[src/rtl/apb_master_arbiter.sv]
// Two-requester APB master: round-robin grant, SETUP/ACCESS sequencing,
// PREADY wait states and timeout abort, one-cycle done/err/rdata pulses.
`timescale 1ns/1ps

module apb_master_arbiter #(
  parameter int unsigned ADDR_W  = 32,
  parameter int unsigned DATA_W  = 32,
  parameter int unsigned TIMEOUT = 16
) (
  input  logic              PCLK,
  input  logic              PRESETn,
  input  logic              req0,
  input  logic              req1,
  input  logic              wr0,
  input  logic              wr1,
  input  logic [ADDR_W-1:0] addr0,
  input  logic [ADDR_W-1:0] addr1,
  input  logic [DATA_W-1:0] wdata0,
  input  logic [DATA_W-1:0] wdata1,
  output logic              done0,
  output logic              done1,
  output logic [DATA_W-1:0] rdata0,
  output logic [DATA_W-1:0] rdata1,
  output logic              err0,
  output logic              err1,
  output logic              PSEL,
  output logic              PENABLE,
  output logic              PWRITE,
  output logic [ADDR_W-1:0] PADDR,
  output logic [DATA_W-1:0] PWDATA,
  input  logic [DATA_W-1:0] PRDATA,
  input  logic              PREADY,
  input  logic              PSLVERR,
  output logic              busy,
  output logic              owner
);

  localparam int unsigned CNT_W = (TIMEOUT > 1) ? $clog2(TIMEOUT) : 1;
  localparam logic [CNT_W-1:0] CNT_LAST = CNT_W'(TIMEOUT - 1);

  typedef enum logic [1:0] {
    S_IDLE   = 2'd0,
    S_SETUP  = 2'd1,
    S_ACCESS = 2'd2
  } state_t;

  state_t             state_q, state_d;
  logic               last_q, last_d;
  logic [CNT_W-1:0]   wcnt_q, wcnt_d;

  logic               psel_d, penable_d, pwrite_d;
  logic [ADDR_W-1:0]  paddr_d;
  logic [DATA_W-1:0]  pwdata_d;
  logic               done0_d, done1_d, err0_d, err1_d;
  logic [DATA_W-1:0]  rdata0_d, rdata1_d;
  logic               owner_d;

  logic [1:0]         mask_c, cand_c;
  logic               win_c;
  logic               start_c, finish_c, err_c;
  logic [DATA_W-1:0]  rd_c;

  // Eligible requests: hide the requester that is completing or just completed
  always_comb begin
    mask_c = 2'b00;
    if (state_q == S_IDLE) begin
      mask_c = {done1, done0};
    end else if (state_q == S_ACCESS) begin
      mask_c = owner ? 2'b10 : 2'b01;
    end
    cand_c = {req1, req0} & ~mask_c;
    win_c  = (cand_c == 2'b11) ? ~last_q : cand_c[1];
  end

  // Next-state and next-output logic
  always_comb begin
    state_d   = state_q;
    last_d    = last_q;
    wcnt_d    = wcnt_q;
    owner_d   = owner;
    psel_d    = 1'b0;
    penable_d = 1'b0;
    pwrite_d  = 1'b0;
    paddr_d   = '0;
    pwdata_d  = '0;
    done0_d   = 1'b0;
    done1_d   = 1'b0;
    err0_d    = 1'b0;
    err1_d    = 1'b0;
    rdata0_d  = '0;
    rdata1_d  = '0;
    start_c   = 1'b0;
    finish_c  = 1'b0;
    err_c     = 1'b0;
    rd_c      = '0;

    case (state_q)
      S_IDLE: begin
        start_c = |cand_c;
      end
      S_SETUP: begin
        state_d   = S_ACCESS;
        psel_d    = 1'b1;
        penable_d = 1'b1;
        pwrite_d  = PWRITE;
        paddr_d   = PADDR;
        pwdata_d  = PWDATA;
      end
      S_ACCESS: begin
        if (PREADY) begin
          finish_c = 1'b1;
          err_c    = PSLVERR;
          rd_c     = PWRITE ? '0 : PRDATA;
        end else if (wcnt_q == CNT_LAST) begin
          finish_c = 1'b1;
          err_c    = 1'b1;
        end else begin
          wcnt_d    = wcnt_q + CNT_W'(1);
          psel_d    = 1'b1;
          penable_d = 1'b1;
          pwrite_d  = PWRITE;
          paddr_d   = PADDR;
          pwdata_d  = PWDATA;
        end
        if (finish_c) begin
          if (owner) begin
            done1_d  = 1'b1;
            err1_d   = err_c;
            rdata1_d = rd_c;
          end else begin
            done0_d  = 1'b1;
            err0_d   = err_c;
            rdata0_d = rd_c;
          end
          start_c = |cand_c;
          if (!start_c) state_d = S_IDLE;
        end
      end
      default: begin
        state_d = S_IDLE;
      end
    endcase

    if (start_c) begin
      state_d  = S_SETUP;
      psel_d   = 1'b1;
      owner_d  = win_c;
      last_d   = win_c;
      wcnt_d   = '0;
      pwrite_d = win_c ? wr1    : wr0;
      paddr_d  = win_c ? addr1  : addr0;
      pwdata_d = win_c ? wdata1 : wdata0;
    end
  end

  // State and registered outputs
  always_ff @(posedge PCLK or negedge PRESETn) begin
    if (!PRESETn) begin
      state_q <= S_IDLE;
      last_q  <= 1'b1;
      wcnt_q  <= '0;
      owner   <= 1'b0;
      busy    <= 1'b0;
      PSEL    <= 1'b0;
      PENABLE <= 1'b0;
      PWRITE  <= 1'b0;
      PADDR   <= '0;
      PWDATA  <= '0;
      done0   <= 1'b0;
      done1   <= 1'b0;
      err0    <= 1'b0;
      err1    <= 1'b0;
      rdata0  <= '0;
      rdata1  <= '0;
    end else begin
      state_q <= state_d;
      last_q  <= last_d;
      wcnt_q  <= wcnt_d;
      owner   <= owner_d;
      busy    <= (state_d != S_IDLE);
      PSEL    <= psel_d;
      PENABLE <= penable_d;
      PWRITE  <= pwrite_d;
      PADDR   <= paddr_d;
      PWDATA  <= pwdata_d;
      done0   <= done0_d;
      done1   <= done1_d;
      err0    <= err0_d;
      err1    <= err1_d;
      rdata0  <= rdata0_d;
      rdata1  <= rdata1_d;
    end
  end

endmodule

[config.mk]
export PLATFORM = asap7
export DESIGN_NAME = apb_master_arbiter
export DESIGN_NICKNAME = d
export VERILOG_FILES = /design/src/rtl/apb_master_arbiter.sv
export SDC_FILE = /design/constraint.sdc
export NUM_CORES = 1
export LEC_CHECK = 0
export BUFFER_PORTS_ARGS = -buffer_cell BUFx4_ASAP7_75t_R
export CORE_ASPECT_RATIO = 2
export CORE_MARGIN = 0.75
export CORE_UTILIZATION = 50
export CORNER = BC
export DETAILED_ROUTE_END_ITERATION = 10
export PLACE_DENSITY = 0.82
export SYNTH_ARGS = -nofsm -noshare
export SYNTH_HDL_FRONTEND = slang
export SYNTH_SLANG_ARGS = --single-unit
[constraint.sdc]
# times in ps, capacitances in fF
create_clock -name PCLK -period 400 [get_ports PCLK]
set_input_delay 80 -clock PCLK [delete_from_list [all_inputs] [get_ports PCLK]]
set_output_delay 80 -clock PCLK [all_outputs]
set_load 2 [all_outputs]
==> flow_metrics.py, run 1 <==
metrics = {
    "run_status": {
        "outcome": "finished, final reports clean",
    },
    "placed_design": {
        "gp_congestion": 0.599,
        "portBuffers": 304,
        "place_hpwl_um": 1850,
    },
    "critical_path": {
        "worst_setup_path_start_kind": "register",
        "critical_path_arrival_ps": 310,
        "crit_chain": "INVx1 -> OA31x2 -> AO221x1 -> BUFx3 -> AO32x1 -> AO22x2",
        "cp_slowest_cell": "DFFASRHQNx1",
        "critPathMaxFanout": 65,
        "critPathRequiredTime_ps": 446,
        "r2r_cells": 6,
        "worst_path_largest_cell_delay_ps": 58,
        "end_kind": "register",
        "reg2reg_slack_ps": 136,
        "critPathKind": "reg -> reg",
    },
    "timing": {
        "worst_pin_slew_ps": 189,
        "hold_violations": 0,
        "fmax_ghz": 3.78,
        "slew_viol_final": 0,
        "fin_crit_ps": 264,
        "maxSlewHeadroom_pct": 41.0,
        "rsz0062_at_grt": "false",
        "finalSetupViolCount": 0,
        "post-route-period-util_pct": 66.1,
        "finalSetupTns_ps": 0,
        "fin_worst_skew_ps": 4.36,
    },
    "global_route": {
        "grt_overflow": 0,
        "grt_max_degree": 69,
        "grt_pass1_wl_um": 3780,
        "grt_pass1_vias": 7432,
        "grtUsageTotal_pct": 12.6,
    },
    "worst_hold_path": {
        "hold_path_class": "in -> async",
    },
    "synth": {
        "syn_area_per_cell_um2": 0.153,
        "async_flop_share_pct": 100,
        "yosysSeqAreaShare_pct": 55.4,
        "yosys_most_used_dff": "DFFASRHQNx1",
        "syn-cell-area_um2": 97.2,
        "syn_inst": 637,
        "yosysWarnings": 1,
        "netlist-cell-type-count": 31,
        "ys_seq_elements": 142,
    },
    "clock_network": {
        "cts_tree": "built",
        "clockBufferDepth": 2,
        "post_cts_resized": 0,
        "cts_sinks": 142,
        "hold_buffers": 0,
        "clk_latency_ps": 62,
        "h-tree-depth": 4,
        "clk_pin_slew_ps": 13,
        "cts_buffers": 17,
        "postCtsSetupBuffers": 0,
        "cts_root_buffer": "BUFx4",
    },
    "pwr": {
        "leakagePower_nw": 66.9,
        "max-vdd-ir-drop_v": 0.00595,
        "power_density_nw_per_um2": 15000,
        "power_mw": 2.09,
    },
    "floorplanning": {
        "ios": 305,
        "design.core.area_um2": 191,
        "dieArea_um2": 241,
        "die_w_um": 11.4,
        "start_util_pct": 50.9,
        "placementRows": 72,
        "die_h_um": 21.2,
    },
    "routing": {
        "drtIter0Drc": 288,
        "wire_per_inst_um": 2.07,
        "ant_nets": 0,
        "route.detailed.drc": 0,
        "routed_wl_um": 2500,
        "vias": 7752,
        "viasPerCell": 6.42,
        "drtPass1Iterations": 4,
    },
    "cells_and_area": {
        "regArea_um2": 53.8,
        "layout_common_cells": "BUFx4, DFFASRHQNx1, TIEHIx1",
        "final_common_cell": "BUFx4",
        "drive_gt1_share_pct": 44.5,
        "multi_input_area_um2": 32.2,
        "n_antenna_cell": 0,
        "fill_cells": 967,
        "syn_to_final_growth_pct": 43.4,
        "layout.nets": 1219,
    },
    "flow_run": {
        "maxCapViolations": 0,
    },
}
==> flip-flops by register name, summed over array words and instances, names as in the netlist, 4 cells and up <==
signal  cells
rdata0     32
rdata1     32
PWDATA     32
wcnt_q      4
PADDR      32
==> per-stage QoR <==
stage / area, um2 / utilization, % / worst slack, ps / hold WS [ps] / instances
after floorplan: 103 / - / 185 / 37.9 / 778
after global placement: 134 / 70.3 / 118 / 40.4 / 1176
final: 139 / 73.0 / 136 / 23.8 / 1208
after CTS: 139 / 73.0 / 143 / 28.5 / 1208
after detailed placement: 134 / 70.3 / 119 / 40.4 / 1176
after global routing: 139 / 73.0 / 131 / 26.8 / 1208
==> cell type report <==
type	instances	area share (%)
Sequential cell	142	38.6
Multi-Input combinational cell	297	23.1
Timing Repair Buffer	310	22.7
Inverter	141	4.45
Tie cell	142	4.45
Tap cell	144	3.01
Clock buffer	18	2.47
Clock inverter	14	1.22
==> metal layers <==
layer | track usage (%) | wire [um]
M7 | 0 | 0
M6 | 0 | 0
M5 | 5.91 | 174
M4 | 5.37 | 368
M3 | 26.9 | 1320
M2 | 23.5 | 643
==> Yosys cell counts (all sizes together), types with 2 or more instances <==
library cell  count  area [um2]
AO22             65        9.26
AO32             65        7.58
AND3             69        6.04
AND2             72        6.36
NAND2             4       0.350
DFFASRHQN       142        53.8
OR3               2       0.175
OR2               2       0.175
BUF              56        4.93
INV             141        6.21
OAI21             2       0.233
AO21              5       0.452
OR4               2       0.219
==> final timing paths <==
path / from / to
worst max-delay path: state_q[0] / PWDATA[2]
worst min-delay path: PRESETn / PADDR[0]
worst max register to register: state_q[0] / PWDATA[2]
worst min register to register: wcnt_q[3] / wcnt_q[3]
max in group asynchronous: PRESETn / PADDR[5]
min in group PCLK: PRDATA[15] / rdata1[15]
==> worst max-delay path: cells and delay by family, from the launching register on <==
kind,cells,cell delay [ps]
compound gates,4,104
flops,1,58
buf+inv,2,71
==> where the power goes <==
group	total, mW	leakage, nW	internal, mW	switching (mW)
logic	0.979	47.9	0.480	0.499
clock network	0.500	4.24	0.262	0.238
registers	0.611	14.8	0.564	0.0474
==> logic make-up (layout without fill, tap and decap cells) <==
logic type	Yosys count	after routing	share of synthesized area (%)
xor gates and xnor gates	2	2	0.330
buffers and inverters	197	483	11.5
DFF	142	142	55.4
other	1	142	0.0450
AOI/OAI and AO/OA	142	142	18.9
and+or+nand+nor	153	153	13.9
No activity file was read; power rests on OpenSTA's default activity.
==> run 2: changes to the inputs <==
--- a/config.mk
+++ b/config.mk
@@ -8,10 +8,10 @@
 export BUFFER_PORTS_ARGS = -buffer_cell BUFx4_ASAP7_75t_R
 export CORE_ASPECT_RATIO = 2
 export CORE_MARGIN = 0.75
-export CORE_UTILIZATION = 50
+export CORE_UTILIZATION = 45
 export CORNER = BC
 export DETAILED_ROUTE_END_ITERATION = 10
-export PLACE_DENSITY = 0.82
+export PLACE_DENSITY = 0.78
 export SYNTH_ARGS = -nofsm -noshare
 export SYNTH_HDL_FRONTEND = slang
 export SYNTH_SLANG_ARGS = --single-unit
==> constraint.sdc (replaced) <==
# times in ps, capacitances in fF
create_clock -name PCLK -period 230 [get_ports PCLK]
set_input_delay 46 -clock PCLK [delete_from_list [all_inputs] [get_ports PCLK]]
set_output_delay 46 -clock PCLK [all_outputs]
set_load 2 [all_outputs]
==> run 2 against run 1 <==
Against the previous run:
- fmax is 19% higher
- hold slack worse by 23 ps
- total power is 80% higher
- clock power is 84% higher
- first-iteration DRC count is 44% lower
- critical path type unchanged
- final area is 3.7% higher
- highest routed layer unchanged
- largest cell class unchanged
- critical path depth is 1 higher
- register-to-register slack worse by 130 ps
==> flow_metrics.py, run 2 (synthesis gave the netlist of run 1 again) <==
metrics = {
    "critical_path": {
        "critPathKind": "reg -> reg",
        "critPathMaxFanout": 34,
        "worst_setup_path_start_kind": "register",
        "critPathRequiredTime_ps": 278,
        "end_kind": "register",
        "path_buf_inv": 2,
        "cp_slowest_cell": "DFFASRHQNx1",
        "path_delay_family": "compound AO/OA/AOI/OAI gates",
        "critical_path_arrival_ps": 270,
        "reg2reg_slack_ps": 8,
        "crit_chain": "BUFx6f -> NOR2x1 -> OA31x2 -> AO221x1 -> BUFx6f -> AO32x1 -> AO22x1",
        "worst_path_largest_cell_delay_ps": 45,
        "worst_path_most_repeated_cell": "BUFx6f",
    },
    "run_status": {
        "outcome": "finished, final reports clean",
    },
    "global_route": {
        "grtUsageTotal_pct": 12.2,
        "grt_pass1_wl_um": 3970,
        "grt_pass1_vias": 7681,
        "grt_overflow": 0,
        "grt_max_degree": 66,
    },
    "clock_network": {
        "cts_root_buffer": "BUFx4",
        "clk_pin_slew_ps": 12,
        "h-tree-depth": 4,
        "clockBufferDepth": 2,
        "cts_sinks": 142,
        "cts_buffers": 17,
        "cts_tree": "built",
        "clk_latency_ps": 63,
    },
    "routing": {
        "ant_nets": 0,
        "wl_m4_um": 383,
        "route.detailed.drc": 0,
        "top_layer": "M5",
        "viasPerCell": 6.26,
        "drtPass1Iterations": 5,
        "routed_wl_um": 2610,
        "wl_m2_um": 714,
        "wire_per_inst_um": 2.06,
        "drtIter0Drc": 162,
        "dr_wl_m3_um": 1330,
        "vias": 7938,
    },
    "cells_and_area": {
        "n_antenna_cell": 0,
        "layout_common_cells": "BUFx4, DFFASRHQNx1, TIEHIx1",
        "drive_gt1_share_pct": 47.1,
        "syn_to_final_growth_pct": 48.7,
        "layout.nets": 1272,
        "final_common_cell": "BUFx4",
    },
    "timing": {
        "rsz0062_at_grt": "false",
        "fmax_ghz": 4.50,
        "fin_crit_ps": 222,
        "finalSetupViolCount": 0,
        "maxSlewHeadroom_pct": 58.9,
        "finalSetupTns_ps": 0,
        "post-route-period-util_pct": 96.7,
        "fin_worst_skew_ps": 3.82,
        "hold_violations": 0,
        "slew_viol_final": 0,
        "worst_pin_slew_ps": 132,
    },
    "pwr": {
        "leakagePower_nw": 71.1,
        "power_mw": 3.77,
        "max-vdd-ir-drop_v": 0.0133,
        "power_density_nw_per_um2": 26100,
    },
    "flow_run": {
        "maxCapViolations": 0,
    },
    "floorplanning": {
        "die_w_um": 11.9,
        "placementRows": 76,
        "start_util_pct": 45.7,
        "die_h_um": 22.3,
        "ios": 305,
        "dieArea_um2": 265,
        "design.core.area_um2": 213,
    },
    "placed_design": {
        "portBuffers": 304,
        "gp_congestion": 0.569,
        "place_hpwl_um": 1930,
    },
    "worst_hold_path": {
        "hold_path_class": "in -> async",
    },
}
run 2: changes by cell type in the layout (fill, tap and decap cells not counted), moves of 3 or more:
cell	change
INVx4	-3
BUFx3	+8
BUFx6f	+12
BUFx2	+32
BUFx8	+3
run 2: stage by stage:
| stage | hold WS, ps | cell area (um2) | util (%) | setup WS [ps] | std cells |
|---|---|---|---|---|---|
| floorplan | 20.2 | 103 | - | 22.9 | 778 |
| global placement | 40.5 | 137 | 64.3 | 9.24 | 1203 |
| detailed placement | 40.7 | 137 | 64.3 | 7.60 | 1203 |
| CTS | 5.62 | 144 | 67.9 | 6.26 | 1267 |
| global route | 0.437 | 145 | 68.0 | 3.95 | 1268 |
| finish | 1.10 | 145 | 68.0 | 7.61 | 1268 |
run 2: repair_timing:
| action | CTS | global route |
|---|---|---|
| hold buffers | 33 | 0 |
| setup buffers | 0 | 1 |
| setup endpoints to repair | 0 | 36 |
| hold endpoints to repair | 75 | 0 |
| gates resized for setup | 0 | 0 |
run 2: layout make-up:
cell class	instances	area (um2)
Fill cell	1055	68.1
Sequential cell	142	53.8
Timing Repair Buffer	363	36.5
Multi-Input combinational cell	297	32.2
Inverter	141	6.21
Tie cell	142	6.21
Tap cell	152	4.43
Clock buffer	21	4.13
Clock inverter	10	1.12
run 2: report_power, final:
group	switching (mW)	total, mW	internal (mW)
clock network	0.393	0.920	0.527
registers	0.0703	1.05	0.981
logic	0.902	1.80	0.894
total	1.37	3.77	2.40
run 2: final timing paths:
check,from,to,depth (start not counted)
setup / recovery,PENABLE,PADDR[29],7
hold reg to reg,wcnt_q[3],wcnt_q[3],1
setup reg to reg,PENABLE,PADDR[29],7
min in group PCLK,PRDATA[21],rdata1[21],3
max in group asynchronous,PRESETn,rdata1[16],3
hold / removal,PRESETn,PWDATA[12],2
run 2: metal layers:
metal	up-vias	global-route usage, %
M1	2934	-
M2	4122	22.6
M3	699	25.1
M4	183	6.07
M5	0	6.11
M6	0	0
M7	-	0
==> run 3: changes to the inputs <==
==> constraint.sdc (replaced) <==
# times in ps, capacitances in fF
create_clock -name PCLK -period 230 [get_ports PCLK]
set_input_delay 34.5 -clock PCLK [delete_from_list [all_inputs] [get_ports PCLK]]
set_output_delay 34.5 -clock PCLK [all_outputs]
set_load 2 [all_outputs]
==> run 3 against run 2 <==
Against the previous run:
- fmax decreased by 2.6%
- critical endpoint is now PADDR[8]
- register-to-register slack worse by 6 ps
- sequential cell count did not move
- critical path depth fell by 1
- via count is 3.6% higher
- clock power down 5.0%
==> flow_metrics.py, run 3 (synthesis gave the netlist of run 1 again) <==
metrics = {
    "floorplanning": {
        "start_util_pct": 45.7,
        "design.core.area_um2": 213,
        "die_h_um": 22.3,
        "placementRows": 76,
        "ios": 305,
        "die_w_um": 11.9,
        "dieArea_um2": 265,
    },
    "timing": {
        "post-route-period-util_pct": 99.2,
        "fmax_ghz": 4.38,
        "fin_worst_skew_ps": 3.62,
        "holdWs_ps": 2.41,
        "worst_pin_slew_ps": 130,
        "maxSlewHeadroom_pct": 59.4,
        "hold_violations": 0,
        "fin_crit_ps": 228,
        "timing.final.ws_setup_ps": 1.76,
        "rsz0062_at_grt": "false",
        "slew_viol_final": 0,
        "finalSetupViolCount": 0,
        "finalSetupTns_ps": 0,
    },
    "routing": {
        "drtIter0Drc": 176,
        "dr_wl_m3_um": 1430,
        "routed_wl_um": 2690,
        "route.detailed.drc": 0,
        "wire_per_inst_um": 2.03,
        "ant_nets": 0,
        "drtPass1Iterations": 4,
        "vias": 8222,
        "wl_m4_um": 366,
        "wl_m2_um": 744,
        "viasPerCell": 6.20,
    },
    "cells_and_area": {
        "syn_to_final_growth_pct": 52.5,
        "n_antenna_cell": 0,
        "layout.nets": 1330,
        "final_cell_area_um2": 148,
        "final_common_cell": "BUFx4",
        "layout_common_cells": "BUFx4, DFFASRHQNx1, TIEHIx1",
        "drive_gt1_share_pct": 49.7,
    },
    "placed_design": {
        "gp_congestion": 0.569,
        "portBuffers": 304,
        "dpl_worst_slack_ps": 4.50,
        "place_hpwl_um": 1930,
        "dpl_cell_area_um2": 137,
    },
    "pwr": {
        "power_mw": 3.75,
        "swShare_pct": 36.8,
        "p_sw_mw": 1.38,
        "intPower_mw": 2.37,
        "clock_power_share_pct": 23.3,
        "share_seq_of_total_power_pct": 28.2,
        "max-vdd-ir-drop_v": 0.0129,
        "leakagePower_nw": 73.3,
        "power_density_nw_per_um2": 25300,
        "combPwrFrac_pct": 48.5,
    },
    "clock_network": {
        "cts_root_buffer": "BUFx4",
        "cts_sinks": 142,
        "h-tree-depth": 4,
        "cts_tree": "built",
        "clk_pin_slew_ps": 12,
        "clk_latency_ps": 62,
        "cts_buffers": 17,
        "clockBufferDepth": 2,
    },
    "worst_hold_path": {
        "holdPathEnd": "PADDR[27]",
        "min_from": "addr0[27]",
        "holdPathStages": 3,
        "hold_path_class": "in -> reg",
    },
    "critical_path": {
        "worst_setup_path_start_kind": "register",
        "end_kind": "register",
        "reg2reg_slack_ps": 2,
        "rr_startpoint": "PENABLE",
        "r2r_cells": 6,
        "critPathKind": "reg -> reg",
        "r2r-end": "PADDR[8]",
        "critical_path_arrival_ps": 284,
        "critPathRequiredTime_ps": 285,
        "critPathMaxFanout": 37,
    },
    "global_route": {
        "grtUsageTotal_pct": 12.4,
        "grt_pass1_vias": 7953,
        "grt_overflow": 0,
        "grt_pass1_wl_um": 4120,
        "grt_max_degree": 66,
    },
    "flow_run": {
        "maxCapViolations": 0,
    },
    "run_status": {
        "outcome": "finished, final reports clean",
    },
}
[run 3: per-layer routing]
layer | vias up | GRT usage [%] | part of all wire, %
M5 | 0 | 5.48 | 5.7
M4 | 169 | 5.81 | 14
M6 | 0 | 0 | 0
M1 | 3050 | - | -
M2 | 4313 | 22.9 | 28
M7 | - | 0 | 0
M3 | 690 | 26.7 | 53
[run 3: critical path: stages, from the launching register on]
cell and delay, ps:
DFFASRHQNx1 62, NOR2x1 23, OA31x2 24, AO221x1 27, BUFx6f 20, AO32x1 33, AO22x2 19
[run 3: cell type report]
cell class	instances	area, um2
clock inverter	12	1.04
clock buffer	19	3.72
multi-input combinational	297	32.2
tap	152	4.43
fill	1058	64.4
timing repair buffer	421	40.6
inverter	141	6.21
sequential	142	53.8
tie	142	6.21
[run 3: how the worst max path moves through the flow]
stage                     startpoint    endpoint  slack, ps  cells after the start
after floorplan            wcnt_q[1]    PADDR[0]         23                      8
after global placement       PENABLE  PWDATA[12]          7                      7
after detailed placement     PENABLE   PADDR[26]          4                      7
after CTS                    PENABLE   PADDR[26]          2                      7
after global routing         PENABLE   PADDR[27]        0.4                      7
final                        PENABLE    PADDR[8]          2                      6
[run 3: power by group through the flow]
stage / registers (mW) / clock network [mW] / logic (mW)
2_1_floorplan: 1.06 / 0 / 1.23
3_3_place_gp: 1.07 / 0 / 1.76
3_5_place_dp: 1.07 / 0 / 1.77
4_1_cts: 1.06 / 0.882 / 1.80
5_1_grt: 1.06 / 0.909 / 1.89
6_report: 1.06 / 0.874 / 1.82
[run 3: timing repair]
item                                    in CTS  in global routing
hold endpoints to repair                   114                 20
endpoints found under the setup margin       0                 40
hold buffers                                71                 20
setup buffers                                0                  1
gates resized for setup                      0                  2
[run 3: through the flow]
stage	util (%)	std cells
after floorplan	-	778
after global placement	64.3	1203
after detailed placement	64.3	1203
after CTS	69.0	1305
after global routing	69.7	1326
final	69.7	1326
